===== src/rtl/ws_rx_decoder.sv =====
// ws_rx_decoder
// WS2812 single-wire NRZ receiver. data_in is synchronized, each high pulse
// is timed against thresholds derived from CLKHZ and classified as a 0 or 1
// bit, bits are packed MSB-first into 24-bit GRB pixels, and a long low gap
// closes the frame.
//
// Build option: define WS_RX_ERRCNT_EN to add a 16-bit saturating err_cnt
// output counting pulse-width errors and frames closed mid-pixel.
//
// state | meaning
// ------+---------------------------------------------------------------
// SYNC  | lost or not yet locked; waiting for a full reset-length low gap
// ARMED | gap seen; next rising edge starts a new frame
// HIGH  | timing a high pulse (one bit)
// LOW   | timing the low after a bit; long enough closes the frame

module ws_rx_decoder #(
  parameter logic [31:0] CLKHZ  = 32'd50_000_000,
  parameter int          WS_NUM = 16
) (
  input  logic                      external_clk,
  input  logic                      external_rstn,
  input  logic                      data_in,
  output logic [23:0]               pix_data,
  output logic [$clog2(WS_NUM)-1:0] pix_index,
  output logic                      pix_valid,
  output logic                      frame_done,
  output logic [$clog2(WS_NUM):0]   frame_len,
  output logic                      frame_ovf
`ifdef WS_RX_ERRCNT_EN
  ,
  output logic [15:0]               err_cnt
`endif
);

  localparam int IW = $clog2(WS_NUM);
  localparam int LW = IW + 1;

  localparam logic [15:0] TH_MIN = 16'(CLKHZ / 32'd5_000_000);
  localparam logic [15:0] TH_BIT = 16'((64'(CLKHZ) * 64'd3) / 64'd5_000_000);
  localparam logic [15:0] TH_MAX = 16'(CLKHZ / 32'd1_000_000);
  localparam logic [15:0] TH_RST = 16'(CLKHZ / 32'd20_000);

  localparam logic [LW-1:0] PIX_MAX  = LW'(WS_NUM);
  localparam logic [4:0]    LAST_BIT = 5'd23;

  typedef enum logic [1:0] {
    SYNC  = 2'd0,
    ARMED = 2'd1,
    HIGH  = 2'd2,
    LOW   = 2'd3
  } state_t;

  logic [1:0]    sync_q, sync_d;
  logic          din;

  state_t        state_q, state_d;
  logic [15:0]   cnt_q, cnt_d;
  logic [15:0]   cnt_inc;
  logic [4:0]    bitcnt_q, bitcnt_d;
  logic [LW-1:0] pixcnt_q, pixcnt_d;
  logic [23:0]   word_q, word_d;
  logic          ovf_acc_q, ovf_acc_d;

  logic [23:0]   pix_data_q, pix_data_d;
  logic [IW-1:0] pix_index_q, pix_index_d;
  logic          pix_valid_q, pix_valid_d;
  logic          frame_done_q, frame_done_d;
  logic [LW-1:0] frame_len_q, frame_len_d;
  logic          frame_ovf_q, frame_ovf_d;

  logic          bit_v;
  logic [23:0]   word_new;

`ifdef WS_RX_ERRCNT_EN
  logic          err_ev;
  logic [15:0]   err_cnt_q, err_cnt_d;
`endif

  assign sync_d = {sync_q[0], data_in};
  assign din    = sync_q[1];

  // Width counter never wraps; a stuck line parks at all-ones.
  assign cnt_inc = (&cnt_q) ? cnt_q : cnt_q + 16'd1;

  // Next-state, pulse timing, bit packing and frame bookkeeping.
  always_comb begin
    state_d      = state_q;
    cnt_d        = cnt_q;
    bitcnt_d     = bitcnt_q;
    pixcnt_d     = pixcnt_q;
    word_d       = word_q;
    ovf_acc_d    = ovf_acc_q;
    pix_data_d   = pix_data_q;
    pix_index_d  = pix_index_q;
    pix_valid_d  = 1'b0;
    frame_done_d = 1'b0;
    frame_len_d  = frame_len_q;
    frame_ovf_d  = frame_ovf_q;
    bit_v        = (cnt_q >= TH_BIT);
    word_new     = {word_q[22:0], bit_v};
`ifdef WS_RX_ERRCNT_EN
    err_ev       = 1'b0;
`endif

    unique case (state_q)
      SYNC: begin
        if (din) begin
          cnt_d = 16'd0;
        end else if (cnt_inc >= TH_RST) begin
          state_d = ARMED;
          cnt_d   = 16'd0;
        end else begin
          cnt_d = cnt_inc;
        end
      end

      ARMED: begin
        if (din) begin
          state_d   = HIGH;
          cnt_d     = 16'd1;
          bitcnt_d  = 5'd0;
          pixcnt_d  = '0;
          word_d    = 24'd0;
          ovf_acc_d = 1'b0;
        end
      end

      HIGH: begin
        if (din) begin
          // Abort as soon as the pulse is too long rather than at its end.
          if (cnt_inc > TH_MAX) begin
            state_d = SYNC;
            cnt_d   = 16'd0;
`ifdef WS_RX_ERRCNT_EN
            err_ev  = 1'b1;
`endif
          end else begin
            cnt_d = cnt_inc;
          end
        end else if (cnt_q < TH_MIN || cnt_q > TH_MAX) begin
          // This falling-edge cycle already counts toward the resync gap.
          state_d = SYNC;
          cnt_d   = 16'd1;
`ifdef WS_RX_ERRCNT_EN
          err_ev  = 1'b1;
`endif
        end else begin
          state_d = LOW;
          cnt_d   = 16'd1;
          word_d  = word_new;
          if (bitcnt_q == LAST_BIT) begin
            bitcnt_d = 5'd0;
            if (pixcnt_q < PIX_MAX) begin
              pix_valid_d = 1'b1;
              pix_data_d  = word_new;
              pix_index_d = pixcnt_q[IW-1:0];
              pixcnt_d    = pixcnt_q + LW'(1);
            end else begin
              ovf_acc_d = 1'b1;
            end
          end else begin
            bitcnt_d = bitcnt_q + 5'd1;
          end
        end
      end

      LOW: begin
        if (din) begin
          state_d = HIGH;
          cnt_d   = 16'd1;
        end else if (cnt_inc >= TH_RST) begin
          state_d  = ARMED;
          cnt_d    = 16'd0;
          bitcnt_d = 5'd0;
          pixcnt_d = '0;
          if (bitcnt_q != 5'd0 || pixcnt_q != '0) begin
            frame_done_d = 1'b1;
            frame_len_d  = pixcnt_q;
            frame_ovf_d  = ovf_acc_q;
          end
`ifdef WS_RX_ERRCNT_EN
          if (bitcnt_q != 5'd0) begin
            err_ev = 1'b1;
          end
`endif
        end else begin
          cnt_d = cnt_inc;
        end
      end

      default: begin
        state_d = SYNC;
        cnt_d   = 16'd0;
      end
    endcase
  end

  // Synchronizer, FSM and output registers.
  always_ff @(posedge external_clk) begin
    if (!external_rstn) begin
      sync_q       <= 2'b00;
      state_q      <= SYNC;
      cnt_q        <= 16'd0;
      bitcnt_q     <= 5'd0;
      pixcnt_q     <= '0;
      word_q       <= 24'd0;
      ovf_acc_q    <= 1'b0;
      pix_data_q   <= 24'd0;
      pix_index_q  <= '0;
      pix_valid_q  <= 1'b0;
      frame_done_q <= 1'b0;
      frame_len_q  <= '0;
      frame_ovf_q  <= 1'b0;
    end else begin
      sync_q       <= sync_d;
      state_q      <= state_d;
      cnt_q        <= cnt_d;
      bitcnt_q     <= bitcnt_d;
      pixcnt_q     <= pixcnt_d;
      word_q       <= word_d;
      ovf_acc_q    <= ovf_acc_d;
      pix_data_q   <= pix_data_d;
      pix_index_q  <= pix_index_d;
      pix_valid_q  <= pix_valid_d;
      frame_done_q <= frame_done_d;
      frame_len_q  <= frame_len_d;
      frame_ovf_q  <= frame_ovf_d;
    end
  end

`ifdef WS_RX_ERRCNT_EN
  // Saturating error count.
  always_comb begin
    err_cnt_d = err_cnt_q;
    if (err_ev && err_cnt_q != 16'hFFFF) begin
      err_cnt_d = err_cnt_q + 16'd1;
    end
  end

  // Error counter register.
  always_ff @(posedge external_clk) begin
    if (!external_rstn) begin
      err_cnt_q <= 16'd0;
    end else begin
      err_cnt_q <= err_cnt_d;
    end
  end

  assign err_cnt = err_cnt_q;
`endif

  assign pix_data   = pix_data_q;
  assign pix_index  = pix_index_q;
  assign pix_valid  = pix_valid_q;
  assign frame_done = frame_done_q;
  assign frame_len  = frame_len_q;
  assign frame_ovf  = frame_ovf_q;

endmodule


===== config.mk =====
export PLATFORM = ihp-sg13g2
export DESIGN_NAME = ws_rx_decoder
export DESIGN_NICKNAME = d
export VERILOG_FILES = /design/src/rtl/ws_rx_decoder.sv
export SDC_FILE = /design/constraint.sdc
export NUM_CORES = 1
export LEC_CHECK = 0
export BUFFER_PORTS_ARGS = -buffer_cell sg13g2_buf_2
export CORE_ASPECT_RATIO = 1.2
export CORE_MARGIN = 24
export CORE_UTILIZATION = 60
export DETAILED_ROUTE_END_ITERATION = 7
export PLACE_DENSITY_LB_ADDON = 0.3
export REMOVE_ABC_BUFFERS = 1
export SLEW_MARGIN = 20
export SYNTH_ARGS = -nofsm -noshare
export SYNTH_HDL_FRONTEND = slang
export SYNTH_SLANG_ARGS = --single-unit

===== constraint.sdc =====
create_clock -name external_clk -period 4.35 [get_ports external_clk]
set_clock_uncertainty 0.15 [all_clocks]
set_input_delay 0.6525 -clock external_clk [delete_from_list [all_inputs] [get_ports external_clk]]
set_output_delay 0.6525 -clock external_clk [all_outputs]
set_load 0.02 [all_outputs]

Word-level counts from Yosys, hierarchy flattened:

Index checks and enable logic that the tools add are counted.

* add/sub/neg operators: 3
* multiply operators: 0
* div/mod/pow operators: 0
* order comparisons: 6
* equality and inequality tests: 14
* shifts and indexed selects: 0
* mux-type cells: 40
* bitwise operators: 7
* reduce and logical (&&, ||, !) cells: 17

Operators by type and width (number)
* 2-to-1 mux 16 bit: 7
* 2-to-1 mux 23 bit: 3
* case mux 16 bit (4 select lines): 1
* 2-to-1 mux 5 bit: 10
* case mux 23 bit (2 select lines): 1
* greater-than comparator 16 x 6 -> 1 bit (second input constant): 2
* case mux 5 bit (3 select lines): 2
* != test 2 bit (second input constant): 9
* adder 16 x 1 -> 16 bit (second input constant): 1
* greater-or-equal comparator 16 x 12 -> 1 bit (second input constant): 1
* greater-or-equal comparator 16 x 5 -> 1 bit (second input constant): 1
* < comparator 16 x 4 -> 1 bit (second input constant): 1
* AND reduction 16 bit: 1
* 2-to-1 mux 2 bit: 7
* AND reduction 6 bit: 2
* adder 5 x 1 -> 5 bit (second input constant): 2
* nonzero test 5 bit: 2
* case mux 2 bit (4 select lines): 1
* AND reduction 4 bit: 2
* AND reduction 8 bit: 1
* 2-to-1 mux 1 bit: 7
* inverter 1 bit: 7
* equality test 5 bit (second input constant): 1
* < comparator 5 bit (second input constant): 1
* 12 further kinds: 14

* flip-flop bits (word level): 90
* bits in latches: 0
* bits in writable memories: 0
* ROM bits: 0
* bits of input ports: 3
* output and inout bits: 36
* word-level logic and storage cells: 100
* memories kept: 0

Depth between registers and ports, before layout:

Gate-level depths: netlist (run 1).

* word-level depth: 6
* mapped depth: 10
* mapped depth without buffers: 6

Worst setup path before layout (run 1):

No wires, ideal clock.

* kind: input -> register
* start: in external_rstn
* end: reg bitcnt_q[4]
* setup time: 119 ps
* data arrival time: 1188 ps
* required time: 4081 ps
* slack: 2893 ps
* cell stages on the path: 5
* buffers on the path: 1
* path through: buf_1 -> and3_1 -> a22oi_1 -> a21oi_1 -> a21o_1

RTL lines
* from (decl): RTL line 22 `input logic external_rstn,`
* to (signal assigned): RTL line 219 `bitcnt_q <= bitcnt_d;`
* to (decl): RTL line 60 `logic [4:0] bitcnt_q, bitcnt_d;`

Final worst setup path (run 1):

* start: reg cnt_q[2]
* end: reg pix_data_q[16], in the netlist pix_data[16]

* cells in the longest elaborated chain, start to end: 4
* elaborated cells between the ends (all ways): 5
* classes of those cells: order compare (2); bitwise (1); reduce/logical (2)

Ends and longest elaborated chain
* from (decl): RTL line 58 `logic [15:0] cnt_q, cnt_d;`
* from (signal assigned): RTL line 218 `cnt_q <= cnt_d;`
* < comparator 16 x 4 -> 1 bit / greater-than comparator 16 x 6 -> 1 bit (equally long branches): RTL line 141 `end else if (cnt_q < TH_MIN || cnt_q > TH_MAX) begin`
* logical OR 1 bit (*): RTL line 141
* inverter 1 bit (no line) (*)
* AND reduction 5 bit (no line) (*)
* to (signal assigned): RTL line 223 `pix_data_q <= pix_data_d;`
* to (decl): RTL line 65 `logic [23:0] pix_data_q, pix_data_d;`

Mark *: on every way between the ends. The rest lies on a longest branch, timed or not.
A chain may end at the register's enable or synchronous reset.

==> results of run 1 <==
==> flip-flops by register name (all words and copies together), names as in the netlist, 2 cells and up <==
name / count
cnt_q: 12
pix_index: 4
pix_data: 24
state_q: 2
bitcnt_q: 5
word_q: 23
pixcnt_q: 5
sync_q: 2
frame_len: 5
==> final cells by class <==
class,count,area share
sequential,86,0.464
multi-input combinational,338,0.340
timing repair buffer,83,0.0739
tie,86,0.0687
clock buffer,17,0.0431
clock inverter,10,0.00599
inverter,8,0.00479
==> worst max-delay path by stage <==
stage | slack, ns | to | start | cells past startpoint
2_1_floorplan | 0.47 | pix_data[0]$_SDFFE_PN0P_ | state_q[1]$_SDFFE_PN0P_ | 6
3_3_place_gp | 2.43 | pix_data[23]$_SDFFE_PN0P_ | bitcnt_q[0]$_SDFFE_PN0P_ | 9
3_5_place_dp | 2.33 | pix_data[16]$_SDFFE_PN0P_ | cnt_q[2]$_SDFFE_PN0P_ | 8
4_1_cts | 2.30 | pix_data[16]$_SDFFE_PN0P_ | cnt_q[2]$_SDFFE_PN0P_ | 8
5_1_grt | 2.09 | pix_data[16]$_SDFFE_PN0P_ | cnt_q[3]$_SDFFE_PN0P_ | 8
6_report | 2.30 | pix_data[16]$_SDFFE_PN0P_ | cnt_q[2]$_SDFFE_PN0P_ | 8
==> power by group <==
part           total (mW)  internal, mW  switching, mW
clock               0.488         0.284          0.204
sequential           1.07          1.07        0.00185
combinational      0.0286       0.00621         0.0223
==> cells by family after synthesis <==
logic type / count (synthesis) / share of synthesized area
other: 1 / 0.000946
muxes: 2 / 0.00473
and+or+nand+nor: 194 / 0.219
AOI/OAI and AO/OA: 132 / 0.160
xor gates and xnor gates: 10 / 0.0189
DFF: 86 / 0.549
buffers and inverters: 46 / 0.0473
==> synth_stat cells (all sizes together), types with 6 or more instances <==
library cell	instances	area share
a21oi	70	0.083
and2	15	0.018
buf	38	0.042
dfrbpq	86	0.55
inv	8	0.0057
nand2	57	0.054
nand3	58	0.069
nand4	6	0.0085
nor2	22	0.021
nor2b	9	0.011
nor3	7	0.0083
o21ai	51	0.060
xor2	6	0.011
==> placed cells by master, fill, tap and decap left out, types with 7 or more instances in the layout <==
master | synthesis | routed
a21oi_1 | 70 | 70
and2_1 | 15 | 15
buf_1 | 28 | 45
buf_2 | 7 | 38
buf_8 | 1 | 16
dfrbpq_1 | 86 | 86
inv_1 | 8 | 18
nand2_1 | 57 | 57
nand3_1 | 58 | 58
nor2_1 | 21 | 21
nor2b_1 | 9 | 9
nor3_1 | 7 | 7
o21ai_1 | 51 | 51
tiehi | 1 | 86
==> worst max-delay path, delay by kind of cell, from the launching register on <==
kind                   cells  cell delay (ns)
AOI/OAI and AO/OA          2             0.32
DFF                        1             0.23
and+or+nand+nor            4             0.82
buffers and inverters      2             0.41
==> per-layer routing <==
metal,part of all wire,GRT usage
Metal5,0.00045,0
Metal4,0.051,0.000716
Metal3,0.39,0.0990
Metal2,0.56,0.202
==> results.txt, run 1 <==
Top cell by count, worst path: buf_1
gr ovfl total: 0
htree depth: 4
wire length on Metal4: 678 um
Post-Synthesis Cells: 471
FF/Latch Area: 4210 sq um
fin crit share: 0.470
CTS clock-pin slew for the worst setup and hold paths: 0.04 ns
core area: 12500 sq um
initial core utilization: 0.615
insertion delay to the later sink of the worst-skew pair: 0.34 ns
Seq cells post-synth: 86
Worst R2R Start: cnt_q[2]$_SDFFE_PN0P_
die width: 151 um
Hold Violations, Final: 0
Site Rows: 32
ys flop type: dfrbpq_1
Slowest Stage Delay on Critical Path: 0.34 ns
area of the multi-input gates: 3090 sq um
post-route ant nets: 0
fin nets: 623
wire per inst: 21.1 um
HP Class: register to register
max_slew headroom: 0.865
DRC Markers: 0
Avg Synthesized Cell Area: 16.3 sq um
Yosys Warn Count: 1
fraction of layout cells with a size suffix above 1: 0.0892
GP Congestion: 0.479
largest net degree at the start of global routing: 17
Clock Sinks: 86
worst-path fanout max: 8
CTS tree: built
Hold WS: 0.108 ns
chip height: 172 um
cts repair resizes: 0
Syn Std Cell Area: 7670 sq um
RSZ-0062 raised after global routing: no
filler instances: 590
gr usage total: 0.0719
setup TNS: 0 ns
max-fanout violation count: 1
Clock Tree Buf Depth: 2
num tapcells: 0
Hold Crit Depth: 1
post-CTS setup repair buffer count: 0
dpl ws: 2.33 ns
CTS Hold Bufs: 0
crit-path cells: or2_1, o21ai_1, nand4_1, nor2_2, buf_1, buf_1, nand2_1, a21oi_1
Buffers on Ports: 38
Finish-stage setup viols: 0
Cells after DPL: 601
flop-to-flop setup slack: 2.30 ns
HP Start: sync_q[0]$_SDFF_PN0_
worst r2r path cells: 8
vias: 3712
Metal2 wire length: 7360 um
post-route insts no fill: 628
Post-Route WL: 13200 um
vias in the first global route: 3614
Pre-antenna DRT Iters: 5
Tmin final: 2.05 ns
worst setup margin: 2.30 ns
CP Data Required Time: 4.41 ns
first-pass GRT wire length: 21700 um
Final Util: 0.728
status: finished, violations left
sequential-to-total area share from yosys stat: 0.549
pwr dens: 175 nW/um^2
Initial DRC Count: 223
Fmax: 489 MHz
Max-Cap Viols: 0
data arrival time of the critical path: 2.11 ns
Area Overhead vs Synth: 18.4%
DP HPWL: 10000 um
reg-to-reg endpoint: pix_data[16]$_SDFFE_PN0P_
Critical Setup Path Class: register to register
cts bufs inserted: 17
violated checks: fanout limit
CP max-delay cell: nand4_1
leakage: 253 nW
Worst-Margin Slew: 0.338 ns
Tot Pwr: 1.59 mW
# IOs: 39
root buffer cell: buf_4
initial antenna violation count: 0
Worst setup SP type: register
Cell Area, Placed: 8640 sq um
Netlist cell types: 30
die area: 26000 sq um
design area: 9090 sq um
fin. max-slew vios: 0
Worst Setup End Kind: register
vias per cell: 5.91
worst vdd ir: 3.24 mV
Metal3 WL: 5200 um
Hold Path Sink: sync_q[1]$_SDFF_PN0_
ANT cells: 0
Note: power is estimated with default switching activity, not from simulation.
==> run 2, diff against run 1 <==
- CORE_UTILIZATION: 60 -> 53
- clock period: 4.35 -> 1.85 ns (I/O delays scaled with it)
==> run 2 against run 1 <==
The flow still finishes with violations (fanout limit). Setup slack lost 2.2 ns. Hold slack lost 0.082 ns. Clock power grew 140%. Clock-buffer cell count is the same. Sequential power grew 140%. Via count shrank 0.11%. Largest power group unchanged. Non-clock buffer count grew 12. Die area grew 9.2%. Fmax grew 18%.
==> results.txt, run 2 (same netlist as run 1, synthesis figures left out) <==
status: finished, violations left
violated checks: fanout limit
Area Overhead vs Synth: 20.0%
ANT cells: 0
Pre-antenna DRT Iters: 4
Tmin final: 1.73 ns
vias: 3708
pwr dens: 407 nW/um^2
Post-Route WL: 13800 um
most frequent cells in the layout: dfrbpq_1, tiehi, a21oi_1, nand3_1, nand2_1
Worst R2R Start: cnt_q[2]$_SDFFE_PN0P_
FF/Latch Area: 4210 sq um
cts bufs inserted: 17
Logic pwr share: 0.019
DP HPWL: 10600 um
crit path buf inv count: 2
filler instances: 733
chip height: 180 um
Initial DRC Count: 205
area of the multi-input gates: 3090 sq um
CTS tree: built
HP Start: external_rstn
Fmax: 578 MHz
initial core utilization: 0.546
fraction of layout cells with a size suffix above 1: 0.0938
Net Sw Frac: 0.144
NetSw: 0.540 mW
vias per cell: 5.79
htree depth: 4
die area: 28400 sq um
worst vdd ir: 8.48 mV
insertion delay to the later sink of the worst-skew pair: 0.34 ns
data arrival time of the critical path: 1.79 ns
gr ovfl total: 0
design area: 9210 sq um
Critical Setup Path Class: register to register
Worst-Margin Slew: 0.324 ns
Max-Cap Viols: 0
Clock Power Share: 0.307
Cell Area, Placed: 8730 sq um
Buffers on Ports: 38
Finish-stage setup viols: 0
Worst setup SP type: register
worst-path fanout max: 7
Worst Setup End Kind: register
Hold Violations, Final: 0
dpl ws: 0.0925 ns
CTS clock-pin slew for the worst setup and hold paths: 0.04 ns
vias in the first global route: 3646
GP Congestion: 0.463
first-pass GRT wire length: 22400 um
Pint: 3.21 mW
initial antenna violation count: 0
fin nets: 635
gr usage total: 0.0692
Slowest Stage Delay on Critical Path: 0.32 ns
die width: 158 um
root buffer cell: buf_4
Hold Crit Depth: 2
leakage: 341 nW
num tapcells: 0
DRC Markers: 0
crit-path cells: or2_1, o21ai_1, and4_1, buf_2, buf_1, nand3_1, a21oi_1
worst r2r path cells: 7
critical path launch point: cnt_q[2]$_SDFFE_PN0P_
CP max-delay cell: and4_1
largest net degree at the start of global routing: 17
worst setup margin: 0.120 ns
Clock Tree Buf Depth: 2
max_slew headroom: 0.871
max-fanout violation count: 1
CP Data Required Time: 1.91 ns
Clock Sinks: 86
post-route ant nets: 0
Largest delay share family, worst path: simple AND/OR/NAND/NOR gates
fin crit share: 0.935
sequential share of power: 0.674
Site Rows: 34
core area: 14100 sq um
Levels on crit path: 7
Largest register FFs: 24
# IOs: 39
fin. max-slew vios: 0
RSZ-0062 raised after global routing: no
wire per inst: 21.6 um
HP Class: input port to register
## run 2: changes by cell type in the layout (fill, tap and decap cells not counted), sizes merged
cell / change
buf: +11
dlygate4sd3: +1
## run 2: what timing repair did
item / in CTS / in global routing
hold endpoints to repair: 1 / 0
endpoints found under the setup margin: 0 / 8
resized for setup: 0 / 1
setup buffers: 0 / 1
hold buffers: 1 / 0
## run 2: final timing paths
path	slack (ns)	to
max reg2reg	0.12	word_q[20]$_SDFFE_PN0P_
min	0.03	cnt_q[0]$_SDFFE_PN0P_
max	0.12	word_q[20]$_SDFFE_PN0P_
min reg2reg	0.12	sync_q[1]$_SDFF_PN0_
## run 2: per-stage QoR
stage	hold WS (ns)	std cells	setup TNS, ns	utilization	power (mW)
2_1_floorplan	0.0986	518	-94.34	-	2.59
3_3_place_gp	0.103	611	0	0.621	2.61
3_5_place_dp	0.116	611	0	0.621	2.62
4_1_cts	0.0239	639	0	0.654	3.77
5_1_grt	0.0242	640	0	0.655	3.85
6_report	0.0254	640	0	0.655	3.75
## run 2: power groups by stage
stage	clock, mW	sequential, mW	combinational (mW)
2_1_floorplan	0	2.55	0.0406
3_3_place_gp	0	2.55	0.0640
3_5_place_dp	0	2.55	0.0656
4_1_cts	1.18	2.52	0.0671
5_1_grt	1.25	2.52	0.0819
6_report	1.15	2.52	0.0710
## run 2: final cells by class
class	count	share of cell area
tie cells	86	0.0678
repair buffers	95	0.0855
flip-flops and latches	86	0.458
clock buffers	17	0.0426
clock inverters	10	0.00591
inverters	8	0.00473
multi-input cells	338	0.336
## run 2: layer usage
layer	wire (um)	part of all wire	vias up	GRT usage
Metal1	-	-	1957	-
Metal2	8060	0.58	1666	0.194
Metal3	5320	0.39	85	0.0944
Metal4	426	0.031	0	0
Metal5	0	0	-	0
==> run 3, diff against run 2 <==
- GPL_ROUTABILITY_DRIVEN: default -> 0
- PLACE_DENSITY: default -> 0.83
- PLACE_DENSITY_LB_ADDON: 0.3 -> default
==> run 3 against run 2 <==
The run still ends with fanout limit unresolved. Critical path depth increased by 1. Register-to-register slack lost 0.03 ns. Non-clock buffer count decreased by 1.
==> results.txt, run 3 (same netlist as run 1, synthesis figures left out) <==
gr usage total: 0.0679
core area: 14100 sq um
Largest register FFs: 24
Initial DRC Count: 267
Finish-stage setup viols: 0
DRC Markers: 0
wire per inst: 21.3 um
pwr dens: 404 nW/um^2
Clock Sinks: 86
HP Start: sync_q[0]$_SDFF_PN0_
Metal2 wire length: 7910 um
chip height: 180 um
Slowest Stage Delay on Critical Path: 0.21 ns
HP Class: register to register
Pre-antenna DRT Iters: 4
fin nets: 634
crit-path cells: nor4_1, and2_2, nand4_1, buf_1, buf_1, buf_1, o21ai_1, a21oi_1
# IOs: 39
worst r2r path cells: 8
Cells after DPL: 608
dpl ws: 0.152 ns
setup TNS: 0 ns
Hold Path Sink: sync_q[1]$_SDFF_PN0_
leakage: 342 nW
Tmin final: 1.76 ns
CTS tree: built
insertion delay to the later sink of the worst-skew pair: 0.33 ns
worst setup margin: 0.0860 ns
status: finished, violations left
cts bufs inserted: 17
Clock Tree Buf Depth: 2
design area: 9220 sq um
worst-path fanout max: 8
Fmax: 567 MHz
Hold Violations, Final: 0
worst vdd ir: 4.21 mV
most frequent cells in the layout: dfrbpq_1, tiehi, a21oi_1, nand3_1, nand2_1
Top cell by count, worst path: buf_1
Worst R2R Start: cnt_q[7]$_SDFFE_PN0P_
max-fanout violation count: 1
CP Data Required Time: 1.91 ns
root buffer cell: buf_4
num tapcells: 0
Post-Route WL: 13600 um
die area: 28400 sq um
max_slew headroom: 0.869
first-pass GRT wire length: 22200 um
htree depth: 4
Hold Crit Depth: 1
fin. max-slew vios: 0
Worst Setup End Kind: register
fin crit share: 0.954
CTS clock-pin slew for the worst setup and hold paths: 0.04 ns
fraction of layout cells with a size suffix above 1: 0.100
Final Util: 0.656
gr ovfl total: 0
initial antenna violation count: 0
Hold WS: 0.113 ns
flop-to-flop setup slack: 0.09 ns
Buffers on Ports: 38
Cell Area, Placed: 8720 sq um
post-route ant nets: 0
data arrival time of the critical path: 1.83 ns
vias per cell: 5.71
Site Rows: 34
Max-Cap Viols: 0
Largest delay share family, worst path: simple AND/OR/NAND/NOR gates
wire length on Metal4: 399 um
largest net degree at the start of global routing: 17
CP max-delay cell: dfrbpq_1
Worst-Margin Slew: 0.327 ns
Area Overhead vs Synth: 20.2%
reg-to-reg endpoint: pix_data[4]$_SDFFE_PN0P_
initial core utilization: 0.546
violated checks: fanout limit
Worst setup SP type: register
Tot Pwr: 3.73 mW
DP HPWL: 10400 um
crit path buf inv count: 3
vias: 3651
Critical Setup Path Class: register to register
vias in the first global route: 3566
ANT cells: 0
die width: 158 um
post-route insts no fill: 639
Metal3 WL: 5300 um
-- run 3: how the worst max path moves through the flow --
stage	from	end	slack, ns	cells past startpoint
after floorplan	state_q[1]$_SDFFE_PN0P_	pix_data[0]$_SDFFE_PN0P_	-2.03	6
after detailed placement	cnt_q[2]$_SDFFE_PN0P_	pix_data[4]$_SDFFE_PN0P_	0.15	8
after global routing	cnt_q[7]$_SDFFE_PN0P_	pix_data[4]$_SDFFE_PN0P_	-0.04	8
after global placement	state_q[1]$_SDFFE_PN0P_	pix_index[3]$_SDFFE_PN0P_	0.22	8
final	cnt_q[7]$_SDFFE_PN0P_	pix_data[4]$_SDFFE_PN0P_	0.09	8
after CTS	cnt_q[2]$_SDFFE_PN0P_	pix_data[21]$_SDFFE_PN0P_	0.11	8
-- run 3: cell type report --
type                            instances  area (sq um)
Timing Repair Buffer                   94           798
Clock buffer                           17           392
Tie cell                               86           624
Clock inverter                         10          54.4
Fill cell                             723          4840
Multi-Input combinational cell        338          3100
Sequential cell                        86          4210
Inverter                                8          43.5
-- run 3: routing by layer --
layer	GRT usage	up-vias	share of wire
Metal5	0	-	0
Metal4	0.000326	0	0.029
Metal3	0.0906	99	0.39
Metal2	0.193	1599	0.58
Metal1	-	1953	-
-- run 3: what timing repair did --
action,in CTS,in global routing
resized for setup,0,3
setup buffers,0,2
hold buffers,2,0
endpoints found under the hold margin,2,0
setup endpoints to repair,0,29
-- run 3: power breakdown --
part	total (mW)	internal, mW	switching (mW)
logic	0.0711	0.0183	0.0528
registers	2.53	2.52	0.00439
clock network	1.13	0.668	0.466
total	3.73	3.21	0.523
